`src/rtl/icache_4x16.sv`:
```
// rtl/icache_4x16.sv - direct-mapped 4-line x 16-bit instruction cache between fetch and instruction RAM
module icache_4x16 #(
  parameter int RAM_LAT = 1,  // 1..4 cycles from ram_rd sampled high to ram_data valid
  parameter int CNT_W   = 8
) (
  input  logic             g_clk,
  input  logic             g_clr,
  input  logic [7:0]       cpu_addr,
  input  logic             cpu_rd,
  input  logic             flush,
  output logic [15:0]      cpu_data,
  output logic             odv,
  output logic             busy,
  output logic [7:0]       ram_addr,
  output logic             ram_rd,
  input  logic [15:0]      ram_data,
  output logic [CNT_W-1:0] hit_cnt,
  output logic [CNT_W-1:0] miss_cnt
);

  typedef enum logic [2:0] {
    S_IDLE,
    S_LOOKUP,
    S_MISS_REQ,
    S_MISS_WAIT,
    S_FILL
  } state_t;

  // Wait counter preload; MISS_WAIT leaves when the counter reads zero.
  localparam logic [1:0] WAIT_INIT = 2'(RAM_LAT - 1);

  state_t      state;
  state_t      state_nxt;
  logic [7:0]  req_addr;
  logic [1:0]  wait_cnt;
  logic [15:0] fill_data;
  logic [3:0]  valid;
  logic [5:0]  tag_mem  [4];
  logic [15:0] line_mem [4];

  logic [1:0]  req_index;
  logic [5:0]  req_tag;
  logic        lookup_hit;
  logic        accept;
  logic        hit_evt;
  logic        miss_evt;
  logic        fill_evt;
  logic        capture_evt;

  // Everything after acceptance works from the latched address only.
  assign req_index   = req_addr[1:0];
  assign req_tag     = req_addr[7:2];
  assign lookup_hit  = valid[req_index] && (tag_mem[req_index] == req_tag);
  assign capture_evt = (state == S_MISS_WAIT) && (wait_cnt == 2'd0);

  assign busy     = (state != S_IDLE);
  assign ram_rd   = (state == S_MISS_REQ);
  assign ram_addr = req_addr;

  // State register.
  always_ff @(posedge g_clk or posedge g_clr) begin
    if (g_clr) begin
      state <= S_IDLE;
    end else begin
      state <= state_nxt;
    end
  end

  // Next-state logic and single-cycle event strobes.
  always_comb begin
    state_nxt = state;
    accept    = 1'b0;
    hit_evt   = 1'b0;
    miss_evt  = 1'b0;
    fill_evt  = 1'b0;
    case (state)
      S_IDLE: begin
        if (cpu_rd) begin
          accept    = 1'b1;
          state_nxt = S_LOOKUP;
        end
      end
      S_LOOKUP: begin
        if (lookup_hit) begin
          hit_evt   = 1'b1;
          state_nxt = S_IDLE;
        end else begin
          miss_evt  = 1'b1;
          state_nxt = S_MISS_REQ;
        end
      end
      S_MISS_REQ: begin
        state_nxt = S_MISS_WAIT;
      end
      S_MISS_WAIT: begin
        if (wait_cnt == 2'd0) begin
          state_nxt = S_FILL;
        end
      end
      S_FILL: begin
        fill_evt  = 1'b1;
        state_nxt = S_IDLE;
      end
      default: begin
        state_nxt = S_IDLE;
      end
    endcase
  end

  // Request address is captured once at acceptance and held for the whole transaction.
  always_ff @(posedge g_clk or posedge g_clr) begin
    if (g_clr) begin
      req_addr <= 8'h00;
    end else if (accept) begin
      req_addr <= cpu_addr;
    end
  end

  // RAM latency counter: preloaded in MISS_REQ, counted down in MISS_WAIT.
  always_ff @(posedge g_clk or posedge g_clr) begin
    if (g_clr) begin
      wait_cnt <= 2'd0;
    end else if (state == S_MISS_REQ) begin
      wait_cnt <= WAIT_INIT;
    end else if ((state == S_MISS_WAIT) && (wait_cnt != 2'd0)) begin
      wait_cnt <= wait_cnt - 2'd1;
    end
  end

  // RAM word is sampled on the edge leaving MISS_WAIT, then written into the line during FILL.
  always_ff @(posedge g_clk or posedge g_clr) begin
    if (g_clr) begin
      fill_data <= 16'h0000;
    end else if (capture_evt) begin
      fill_data <= ram_data;
    end
  end

  // Valid bits: flush beats a simultaneous fill, so a line filled under flush stays invalid.
  always_ff @(posedge g_clk or posedge g_clr) begin
    if (g_clr) begin
      valid <= 4'b0000;
    end else if (flush) begin
      valid <= 4'b0000;
    end else if (fill_evt) begin
      valid[req_index] <= 1'b1;
    end
  end

  // Tag and data arrays are written on every fill regardless of flush.
  always_ff @(posedge g_clk or posedge g_clr) begin
    if (g_clr) begin
      for (int i = 0; i < 4; i++) begin
        tag_mem[i]  <= 6'd0;
        line_mem[i] <= 16'h0000;
      end
    end else if (fill_evt) begin
      tag_mem[req_index]  <= req_tag;
      line_mem[req_index] <= fill_data;
    end
  end

  // Fetch-side output: cleared on acceptance, set by a hit or a fill, held otherwise.
  always_ff @(posedge g_clk or posedge g_clr) begin
    if (g_clr) begin
      cpu_data <= 16'h0000;
      odv      <= 1'b0;
    end else if (accept) begin
      odv <= 1'b0;
    end else if (hit_evt) begin
      cpu_data <= line_mem[req_index];
      odv      <= 1'b1;
    end else if (fill_evt) begin
      cpu_data <= fill_data;
      odv      <= 1'b1;
    end
  end

  // Saturating statistics counters.
  always_ff @(posedge g_clk or posedge g_clr) begin
    if (g_clr) begin
      hit_cnt  <= '0;
      miss_cnt <= '0;
    end else begin
      if (hit_evt && (hit_cnt != {CNT_W{1'b1}})) begin
        hit_cnt <= hit_cnt + CNT_W'(1);
      end
      if (miss_evt && (miss_cnt != {CNT_W{1'b1}})) begin
        miss_cnt <= miss_cnt + CNT_W'(1);
      end
    end
  end

endmodule

```
`config.mk`:
```
export PLATFORM = asap7
export DESIGN_NAME = icache_4x16
export DESIGN_NICKNAME = d
export VERILOG_FILES = /design/src/rtl/icache_4x16.sv
export SDC_FILE = /design/constraint.sdc
export NUM_CORES = 1
export LEC_CHECK = 0
export ABC_CLOCK_PERIOD_IN_PS = 1220
export BUFFER_PORTS_ARGS = -buffer_cell BUFx2_ASAP7_75t_R
export CAP_MARGIN = 30
export CORE_MARGIN = 1.2
export CORE_UTILIZATION = 50
export CORNER = WC
export CTS_CLUSTER_DIAMETER = 15
export DETAILED_ROUTE_END_ITERATION = 16
export PLACE_DENSITY = 0.7
export SETUP_SLACK_MARGIN = 40.0
export SKIP_LAST_GASP = 1
export SYNTH_ARGS = -nofsm -noshare
export SYNTH_HDL_FRONTEND = slang
export SYNTH_SLANG_ARGS = --single-unit
```
`constraint.sdc`:
```
# times in ps, capacitances in fF
create_clock -name g_clk -period 1220 [get_ports g_clk]
set_input_delay 183 -clock g_clk [delete_from_list [all_inputs] [get_ports g_clk]]
set_output_delay 183 -clock g_clk [all_outputs]
set_load 2 [all_outputs]
```
* Yosys cells after proc, flatten, opt, wreduce, memory -nomap -nowiden *
Cells that the tools add are included.

word-level totals
  register bits = 154
  output and inout bits = 43
  word-level logic and storage cells = 89

operators by class
  add/subtract/negate cells = 3
  $lt $le $gt $ge = 4
  equal/unequal tests = 9
  muxes and demuxes = 36
  bitwise logic cells = 3
  reductions and logical operators = 17

operator list
  cell                 number
  $mux 16              5
  $bwmux 64            1
  $bmux 16 s2          1
  $demux 16 s2         1
  $bwmux 24            1
  $mux 6               3
  $add 8x1->8 const B  2
  $ne 8x8->1 const B   2
  $bmux 6 s2           1
  $demux 6 s2          1
  $mux 1               12
  $pmux 3 s4           1
  $mux 4               2
  $reduce_bool 2->1    4
  $logic_and 1x1->1    7
  $eq 3x2->1 const B   2
  $eq 6x6->1           1
  $mux 2               3
  $mux 3               2
  $reduce_bool 3->1    2
  $or 4x4->4           1
  $reduce_and 2->1     2
  $eq 3x1->1 const B   1
  $eq 3x3->1 const B   1
  other kinds (13)     13

* Longest topological paths before layout *
Gate-level depths: netlist of run 1.

  depth after elaboration = 10
  gate-level depth with buffers = 9
  depth with buffers taken out = 7

* Least setup slack after synthesis of run 1 *
Ideal clock, no wire load.

  path type = register -> register
  start point = register req_addr[1], in the netlist ram_addr[1]
  end point = register hit_cnt[1]
  arrival = 499.0 ps
  required time = 1180.9 ps
  slack = 681.9 ps
  stages on the path, launching flop included = 10
  cells stage by stage = DFFASRHQNx1 BUFx12f BUFx12f OA211x2 OR3x1 AOI211x1 AND5x2 BUFx4f AND4x1 XNOR2x1

on the way
  word-level cells in the longest chain between the ends = 9

ends and longest elaborated chain
  what                                       line  RTL
  start: declaration                         34    logic [7:0] req_addr;
  start signal: assignment                   115   req_addr <= cpu_addr;
  $not 2->3 (not written as such)            53    assign lookup_hit = valid[req_index] && (tag_mem[req_index] == req_tag);
  $bmux 6 s2                                 53
  $mux 6 (not written as such) (2 in a row)  53
  $eq 6x6->1                                 53
  $logic_and 1x1->1 *                        53
  $mux 1 *                                   84    if (lookup_hit) begin
  $mux 1 *                                   76    case (state)
  $logic_and 1x1->1 *                        185   if (hit_evt && (hit_cnt != {CNT_W{1'b1}})) begin
  end signal: assignment                     186   hit_cnt <= hit_cnt + CNT_W'(1);
  end: declaration                           17    output logic [CNT_W-1:0] hit_cnt,

Every way passes the cells marked *; elsewhere a longest branch is shown, timed or not. The select of a mux whose other input is x is not followed.
A chain may end at the register's enable or synchronous reset.

* Final worst setup path of run 1 *
  start point = register req_addr[0], in the netlist ram_addr[0]
  end point = register cpu_data[2]

on the way
  word-level cells in the longest chain between the ends = 10

ends and longest elaborated chain
  what                                       line     RTL
  $not 2->3 (not written as such)            53, 171
  $bmux 6 s2                                 53
  $mux 6 (not written as such) (2 in a row)  53
  $eq 6x6->1                                 53
  $logic_and 1x1->1                          53
  $mux 1                                     84
  $mux 1                                     76
  $reduce_bool 2->1 (no source line)         --
  $reduce_and 2->1 (no source line)          --
  end signal: assignment                     171      cpu_data <= line_mem[req_index];
  end signal: assignment                     174      cpu_data <= fill_data;
  end: declaration                           11       output logic [15:0] cpu_data,

Several ways; a longest one is shown, not always the timed one. The select of a mux whose other input is x is not followed.

==> out/summary.txt, run 1 <==
Status: complete, no violations
DP HPWL: 1.39 mm
First DRT Iteration DRCs: 246
CP required: 1329 ps
Most frequent cells in the layout: 154 x DFFASRHQNx1, 154 x TIEHIx1, 118 x NAND2x1, 99 x OA21x2, 91 x INVx1
Largest net degree at the start of global routing: 94
IR drop worst, VDD: 1740 µV
Clock Skews: 8.79 ps
Root Driver: BUFx4
Post-route setup TNS: 0 ps
Power, Total: 567 µW
Post-Layout Cell Count: 1080
Final min period: 793 ps
Tightest Pin Transition: 290 ps
Fin nets: 987
Synth Register Bits: 154
Fill cells: 1238
Crit. End Element: flip-flop
Die height: 17.5 µm
First-pass GRT wire length: 3.34 mm
Post-DRT Antenna Nets: 0
Largest cells by area after synthesis: DFFASRHQNx1 51%, NAND2x1 9.1%, OA21x2 8.9%, OA211x2 4.4%, AOI21x1 4.2%
Total gr overflow: 0
Avg Cell Area, Syn: 0.151 µm²
Area growth syn-to-layout: 14.8%
Initial Util: 50.9%
Crit path kind: flip-flop to flip-flop
Clock sinks: 154
Sequential fraction of the synthesis area: 51.4%
Core area: 223 µm²
DR vias/cell: 6.92
# diodes: 0
CP Max Fanout: 34
Clock Latency Late Sink: 123 ps
Clk pin slew, worst setup/hold paths: 23 ps
Vias in the first global route: 6560
Post-CTS Resized: 0
Grt M2 use: 21.1%
M2 WL: 849 µm
WL M4: 169 µm
Leak: 1.21 µW
Yosys top cell by area: DFFASRHQNx1
Placed insts: 1050
Power Density: 4350 nW/µm²
Synth top area share: 51.4%
GR Layer Usage M3: 16.9%
Setup bufs post-CTS: 0
Unrepaired setup endpoints after global routing: false
Die Area: 305 µm²
CTS tree: built
M4 Track Usage GR: 1.94%
Final Util: 58.4%
Post-synthesis cell type count: 32
Synth warn: 1
Register Area: 58.4 µm²
Period utilisation layout: 65.0%
Peak Freq: 1260 MHz
Average wire per standard cell: 1.96 µm
CP arrival: 901 ps
Final setup fails: 0
M3 wire len: 1.05 mm
PortBufs: 70
Area of the multi-input gates: 46.8 µm²
I/O pin cnt: 71
Via Count: 7477
Count of pins over their slew limit: 0
Routed wire length: 2.11 mm
Relative slew slack: 9.22%
H-tree levels: 4
Max_cap viols: 0
Hold buffer count at CTS: 0
CP startpoint kind: flip-flop
Placer Congestion: 0.550
Gr busiest metal: M2
Row cnt: 55
Layout cell share with drive strength beyond 1: 31.6%
Final Hold Fails: 0
DRC viols: 0
CTS Buf Count: 17
Synth Instances: 754
Mapped cell area: 114 µm²
Clk buf depth: 2
Router iterations before antenna repair: 4
Gr usage total: 8.54%
Die Width: 17.5 µm
HP Class: flip-flop to flip-flop
power by group:
group / internal, µW / switching [µW] / leakage (µW)
logic: 121 / 112 / 0.753
registers: 188 / 43.2 / 0.356
clock network: 60.1 / 42.2 / 0.0970
metal layers:
layer  part of all wire (%)  vias up
M7                        0        -
M6                        0        0
M5                      2.1        0
M4                      8.0       53
M3                       50      384
M2                       40     4303
M1                        -     2737
per-stage QoR:
stage / setup slack (ps) / hold slack (ps) / area, µm²
floorplan: 300 / 78.5 / 120
global placement: 442 / 83.7 / 125
detailed placement: 438 / 85.0 / 125
CTS: 434 / 84.9 / 130
global route: 390 / 83.9 / 130
finish: 427 / 84.7 / 130
worst max-delay path: stages (launching register included):
cell and delay (ps):
DFFASRHQNx1 80, BUFx2 85, INVx2 99, OA211x2 102
OAI21x1 21, AND4x1 50, AND5x2 142, AOI21x1 121
AO221x1 67
cells in the mapped netlist, drive strengths merged:
library cell / instances
OAI21: 5
OR3: 16
OR4: 8
AND3: 10
AO21: 13
AOI211: 1
OAI22: 1
AOI21: 41
OA211: 43
AND2: 37
NOR3: 2
AOI22: 1
AO221: 16
BUF: 49
OA21: 99
TIEHI: 1
NOR2: 20
XNOR2: 14
INV: 94
AND5: 3
DFFASRHQN: 154
OR2: 3
OR5: 1
NAND2: 118
AND4: 4
cell type report:
| cell class | instances | share of cell area, % |
|---|---|---|
| inverters | 94 | 3.21 |
| tie cells | 154 | 5.17 |
| repair buffers | 82 | 4.66 |
| flip-flops and latches | 154 | 44.8 |
| multi-input cells | 456 | 35.9 |
| clock buffers | 24 | 3.45 |
| clock inverters | 6 | 0.347 |
| well taps | 110 | 2.46 |
final timing paths:
path,start,end,slack (ps),depth (start not counted)
max in group asynchronous,g_clr,line_mem[36]$_DFFE_PP0P_,891,3
max,ram_addr[0]$_DFFE_PP0P_,cpu_data[2]$_DFFE_PP0P_,427,8
min reg2reg,line_mem[36]$_DFFE_PP0P_,line_mem[36]$_DFFE_PP0P_,85,1
min in group asynchronous,g_clr,hit_cnt[2]$_DFFE_PP0P_,95,2
max reg2reg,ram_addr[0]$_DFFE_PP0P_,cpu_data[2]$_DFFE_PP0P_,427,8
min,line_mem[36]$_DFFE_PP0P_,line_mem[36]$_DFFE_PP0P_,85,1
state kept, by name (all words and copies together) (netlist names):
signal	flops
line_mem	64
fill_data	16
cpu_data	16
ram_addr	8
valid	4
tag_mem	24
state	3
miss_cnt	8
odv	1
wait_cnt	2
hit_cnt	8
kinds of logic (layout without fill, tap and decap cells):
| kind of cell | Yosys count | count (layout) | share of synthesized area [%] |
|---|---|---|---|
| other | 1 | 154 | 0.0385 |
| AOI/OAI and AO/OA | 220 | 220 | 21.5 |
| xor gates and xnor gates | 14 | 14 | 2.04 |
| buffers and inverters | 143 | 206 | 7.35 |
| and+or+nand+nor | 222 | 222 | 17.6 |
| DFF | 154 | 154 | 51.4 |
Power figures use the tool's default switching activity.
==> inputs of run 2 (changes only) <==
- ABC_CLOCK_PERIOD_IN_PS: 1220 -> 685
- PLACE_DENSITY: 0.7 -> 0.73
- clock period: 1220 -> 685 ps (I/O delays scaled with it)
==> run 2 against run 1 <==
  * Non-clock buffer count is 10 higher
  * Sequential cell count stayed put
  * Wire length is 0.76% lower
  * Count of clock-buffer cells in the layout is 2 lower
  * Critical endpoint is now hit_cnt[5]$_DFFE_PP0P_
  * Largest cell class unchanged
==> out/summary.txt, run 2 (synthesis gave the netlist of run 1 again) <==
Core area: 223 µm² (unchanged)
I/O pin cnt: 71 (unchanged)
Final WS setup: 64.7 ps (-363 ps)
Hold depth: 2 (+1)
Placed Instance Area: 126 µm² (+0.51%)
CTS Buf Count: 17 (unchanged)
Hold path endpoint: fill_data[7]$_DFFE_PP0P_
First-pass GRT wire length: 3.34 mm (-0.12%)
Count of pins over their slew limit: 0 (unchanged)
Final min period: 620 ps (-172 ps)
Post-DRT Antenna Nets: 0 (unchanged)
Combinational share of power: 41.3% (about the same)
M2 WL: 827 µm (-2.6%)
Period utilisation layout: 90.6% (+26 points)
Peak Freq: 1610 MHz (+28%)
Clk buf depth: 2 (unchanged)
R2R Path Start: ram_addr[0]$_DFFE_PP0P_
Clk pin slew, worst setup/hold paths: 24 ps (about the same)
Final Hold Fails: 0 (unchanged)
R2R Setup Slk: 65 ps (-363 ps)
Relative slew slack: 19.2% (+10 points)
# diodes: 0 (unchanged)
CP arrival: 710 ps (-191 ps)
First DRT Iteration DRCs: 266 (+8.1%)
Status: complete, no violations
Max reg flops: 64 (unchanged)
Layout cell share with drive strength beyond 1: 32.5% (+0.84 points)
Placer Congestion: 0.553 (+0.45%)
CP required: 775 ps (-554 ps)
Worst Hold Launch: ram_data[7]
Fin nets: 997 (+1.0%)
Root Driver: BUFx4
Average wire per standard cell: 1.92 µm (-1.8%)
CP Max Fanout: 27 (-21%)
Initial Util: 50.9% (unchanged)
Max_cap viols: 0 (unchanged)
Sw frac: 35.4% (+0.55 points)
Router iterations before antenna repair: 4 (unchanged)
Crit path kind: flip-flop to flip-flop
Post-CTS Resized: 0 (unchanged)
Final Util: 58.8% (+0.35 points)
Post-route setup TNS: 0 ps (unchanged)
Power, Total: 1010 µW (+77%)
H-tree levels: 4 (unchanged)
M3 wire len: 1.03 mm (-1.9%)
Reg2reg end: hit_cnt[5]$_DFFE_PP0P_
Sequential power share: 40.9% (about the same)
Vias in the first global route: 6577 (+0.26%)
Routed wire length: 2.10 mm (-0.76%)
Power Density: 7680 nW/µm² (+76%)
Internal Dissipation: 649 µW (+76%)
WL M4: 190 µm (+12%)
Clock Skews: 8.47 ps (-0.320 ps)
Gr usage total: 8.54% (about the same)
Unrepaired setup endpoints after global routing: false
Biggest register: line_mem
Clock sinks: 154 (unchanged)
Via Count: 7429 (-0.64%)
PortBufs: 70 (unchanged)
HP Class: primary input to flip-flop
CTS tree: built
Most frequent cells in the layout: 154 x DFFASRHQNx1, 154 x TIEHIx1, 118 x NAND2x1, 99 x OA21x2
Clock share of power: 17.8% (-0.3 points)
Biggest regs: line_mem: 64 flops, tag_mem: 24 flops
DP HPWL: 1.43 mm (+3.0%)
Largest net degree at the start of global routing: 89 (-5.3%)
Die Width: 17.5 µm (unchanged)
Total gr overflow: 0 (unchanged)
Row cnt: 55 (unchanged)
Die height: 17.5 µm (unchanged)
Tightest Pin Transition: 259 ps (-31.9 ps)
Die Area: 305 µm² (unchanged)
Area growth syn-to-layout: 15.4%
Post-place setup slack: 52.0 ps (-386 ps)
Design area: 131 µm² (+0.60%)
DRC viols: 0 (unchanged)
Sw power: 356 µW (+80%)
IR drop worst, VDD: 2620 µV (+51%)
CP startpoint kind: flip-flop
DR vias/cell: 6.80 (-1.7%)
Crit. End Element: flip-flop
Final setup fails: 0 (unchanged)
Worst reg-to-reg path cell count: 8 (unchanged)
Leak: 1.22 µW (+1.4%)
Clock Latency Late Sink: 124 ps (about the same)
run 2: cell types whose count changed in the layout (fill, tap and decap cells not counted):
cell / before / now
INVx5: 0 / 1
BUFx6f: 0 / 2
INVx6: 0 / 1
BUFx2: 81 / 91
BUFx10: 16 / 17
INVx3: 5 / 6
BUFx5: 2 / 1
INVx4: 2 / 3
BUFx8: 6 / 2
run 2: through the flow:
stage          hold WS [ps]  instances
2_1_floorplan          78.5        907
3_3_place_gp           83.6       1058
3_5_place_dp           83.9       1058
4_1_cts                6.98       1091
5_1_grt                2.81       1092
6_report               11.5       1092
run 2: what timing repair did:
item	in CTS	in global routing
hold endpoints to repair	3	0
setup buffers	0	1
setup endpoints to repair	0	16
hold buffers	1	0
run 2: routing by layer:
layer  share of wire, %  track usage, %  up-vias
M1                    -               -     2759
M2                   39            20.6     4215
M3                   49            16.9      399
M4                  9.1            2.23       56
M5                  2.3            2.21        0
M6                    0               0        0
M7                    0               0        -
run 2: area by class of cell:
class,count,area (µm²)
fillers,1201,91.9
flip-flops and latches,154,58.4
multi-input cells,456,46.8
repair buffers,92,6.90
tie cells,154,6.74
inverters,94,4.21
clock buffers,22,4.07
well taps,110,3.21
clock inverters,10,0.802
run 2: worst max-delay path by stage:
stage | slack [ps] | end | startpoint
after floorplan | 147 | hit_cnt[1]$_DFFE_PP0P_ | ram_addr[1]$_DFFE_PP0P_
after global placement | 60 | cpu_data[15]$_DFFE_PP0P_ | ram_addr[0]$_DFFE_PP0P_
after detailed placement | 52 | cpu_data[2]$_DFFE_PP0P_ | ram_addr[0]$_DFFE_PP0P_
after CTS | 46 | cpu_data[2]$_DFFE_PP0P_ | ram_addr[0]$_DFFE_PP0P_
after global routing | 47 | hit_cnt[5]$_DFFE_PP0P_ | ram_addr[0]$_DFFE_PP0P_
final | 65 | hit_cnt[5]$_DFFE_PP0P_ | ram_addr[0]$_DFFE_PP0P_
run 2: power groups by stage:
| stage | Combinational, µW | Clock [µW] | Sequential [µW] |
|---|---|---|---|
| after floorplan | 369 | 0 | 403 |
| after global placement | 411 | 0 | 415 |
| after detailed placement | 416 | 0 | 416 |
| after CTS | 417 | 181 | 412 |
| after global routing | 439 | 188 | 418 |
| final | 416 | 179 | 412 |
run 2: critical path, stage by stage (launching register included):
cell         delay (ps)
DFFASRHQNx1          99
BUFx2                80
OA211x2              86
AO21x1               36
XNOR2x2              44
AND5x2               98
BUFx2                70
AO21x1               35
OA21x2               31
==> inputs of run 3 (changes only) <==
- ABC_CLOCK_PERIOD_IN_PS: 685 -> 770
- PLACE_DENSITY: 0.73 -> 0.7
- clock period: 685 -> 770 ps (I/O delays scaled with it)
==> run 3 against run 2 <==
  * Worst setup slack better by 8.4 ps
  * Count of clock-buffer cells in the layout down 1
  * Total power decreased by 11%
  * Via count is 0.51% higher
  * Non-clock buffer count shrank 5
  * Largest cell class unchanged
  * Critical path type unchanged
  * Final cell count shrank 0.64%
  * Core utilization down 0.098 points
  * Sequential share of layout area increased by 0.074 points
  * Highest routed layer unchanged
  * Combinational power is 12% lower
==> out/summary.txt, run 3 (synthesis gave the netlist of run 1 again) <==
Routed wire length: 2.16 mm (+2.8%)
Design area: 131 µm² (-0.17%)
Top Metal Used: M5
Clock Latency Late Sink: 124 ps (about the same)
Crit. End Element: flip-flop
Leak: 1.23 µW (+0.21%)
CTS Buf Count: 17 (unchanged)
Router iterations before antenna repair: 4 (unchanged)
DRC viols: 0 (unchanged)
Fin Hold WS: 17.2 ps (+5.67 ps)
Most frequent cells in the layout: 154 x DFFASRHQNx1, 154 x TIEHIx1, 118 x NAND2x1, 99 x OA21x2, 91 x INVx1
Peak Freq: 1430 MHz (-11%)
Worst-path cell chain: INVx2, OA211x2, OAI21x1, AND4x1, AND5x2, AND5x1, XNOR2x2
CP startpoint kind: flip-flop
H-tree levels: 4 (unchanged)
Via Count: 7467 (+0.51%)
Power Density: 6860 nW/µm² (-11%)
Average wire per standard cell: 1.99 µm (+3.4%)
Fill cells: 1214 (+1.1%)
Biggest register: line_mem
Crit path kind: flip-flop to flip-flop
Vias in the first global route: 6707 (+2.0%)
Final min period: 697 ps (+76.6 ps)
CP arrival: 787 ps (+77 ps)
Worst path buffer plus inverter count: 1 (-1)
Row cnt: 55 (unchanged)
Area growth syn-to-layout: 15.3%
Max_cap viols: 0 (unchanged)
Placed Instance Area: 126 µm² (about the same)
CP required: 860 ps (+85 ps)
Count of pins over their slew limit: 0 (unchanged)
Die Width: 17.5 µm (unchanged)
Power, Total: 898 µW (-11%)
Top delay family on crit path: simple AND/OR/NAND/NOR gates
Largest net degree at the start of global routing: 78 (-12%)
Total gr overflow: 0 (unchanged)
Tightest Pin Transition: 240 ps (-18.6 ps)
Max stage delay on crit path: 159 ps (+60 ps)
# diodes: 0 (unchanged)
I/O pin cnt: 71 (unchanged)
Clock Skews: 8.57 ps (+0.0993 ps)
Relative slew slack: 25.0% (+5.8 points)
Fin nets: 992 (-0.50%)
Die height: 17.5 µm (unchanged)
M3 wire len: 1.05 mm (+2.0%)
Final Hold Fails: 0 (unchanged)
R2R Setup Slk: 73 ps (+8 ps)
Layout cell share with drive strength beyond 1: 32.0% (-0.48 points)
Final setup fails: 0 (unchanged)
Root Driver: BUFx4
PortBufs: 70 (unchanged)
First-pass GRT wire length: 3.49 mm (+4.5%)
HP Class: primary input to flip-flop
Status: complete, no violations
Gr usage total: 8.90% (+0.36 points)
Placer Congestion: 0.558 (+0.94%)
Biggest regs: line_mem: 64 flops, tag_mem: 24 flops
Clk pin slew, worst setup/hold paths: 23 ps (about the same)
Post-route setup TNS: 0 ps (unchanged)
Core area: 223 µm² (unchanged)
Max reg flops: 64 (unchanged)
DP HPWL: 1.47 mm (+2.8%)
DR vias/cell: 6.88 (+1.2%)
Die Area: 305 µm² (unchanged)
Critical path's slowest cell: DFFASRHQNx1
CP Max Fanout: 26 (-3.7%)
WL M4: 194 µm (+2.1%)
Initial Util: 50.9% (unchanged)
Post-DRT Antenna Nets: 0 (unchanged)
Unrepaired setup endpoints after global routing: false
Worst reg-to-reg path cell count: 7 (-1)
M2 WL: 863 µm (+4.4%)
Period utilisation layout: 90.5% (about the same)
Worst path depth: 7 (-1)
IR drop worst, VDD: 2540 µV (-3.2%)
First DRT Iteration DRCs: 196 (-26%)
Clock sinks: 154 (unchanged)
Hold depth: 2 (unchanged)
CTS tree: built
Clk buf depth: 2 (unchanged)
## run 3: repair_timing
| action | in CTS | in global routing |
|---|---|---|
| gates resized for setup | 0 | 0 |
| hold buffers | 0 | 0 |
| setup endpoints to repair | 0 | 17 |
| setup buffers | 0 | 1 |
## run 3: per-layer routing
metal / up-vias / track usage (%)
M1: 2747 / -
M2: 4259 / 22.2
M3: 408 / 17.3
M4: 53 / 2.43
M5: 0 / 1.85
M6: 0 / 0
M7: - / 0
## run 3: metrics by stage
step / instances / utilization, % / setup WS (ps)
final: 1085 / 58.7 / 73.0
after global routing: 1085 / 58.7 / 55.0
after CTS: 1084 / 58.6 / 46.4
after detailed placement: 1054 / 56.5 / 50.2
after global placement: 1054 / 56.5 / 54.4
after floorplan: 907 / - / 232
## run 3: power by group
| part | internal, µW | switching (µW) | total, µW |
|---|---|---|---|
| registers | 297 | 73.4 | 371 |
| logic | 191 | 175 | 367 |
| clock network | 88.3 | 71.3 | 160 |
| total | 577 | 320 | 898 |
## run 3: path summary, 6_finish.rpt
path,start,end
min reg2reg,valid[0]$_DFFE_PP0P_,valid[0]$_DFFE_PP0P_
max reg2reg,ram_addr[0]$_DFFE_PP0P_,hit_cnt[2]$_DFFE_PP0P_
max in group asynchronous,g_clr,line_mem[28]$_DFFE_PP0P_
max,ram_addr[0]$_DFFE_PP0P_,hit_cnt[2]$_DFFE_PP0P_
min,flush,valid[1]$_DFFE_PP0P_
min in group asynchronous,g_clr,hit_cnt[7]$_DFFE_PP0P_
## run 3: layout make-up
cell class              count  area, µm²  area share (%)
flip-flops and latches    154       58.4            44.6
multi-input cells         456       46.8            35.7
repair buffers             87       6.75            5.16
tie cells                 154       6.74            5.15
inverters                  94       4.21            3.22
clock buffers              21       3.99            3.05
well taps                 110       3.21            2.45
clock inverters             9      0.802           0.613
## run 3: worst register-to-register path: stages, from the launching register on
cell	delay, ps
DFFASRHQNx1	159
INVx2	86
OA211x2	92
OAI21x1	21
AND4x1	52
AND5x2	123
AND5x1	95
XNOR2x2	37
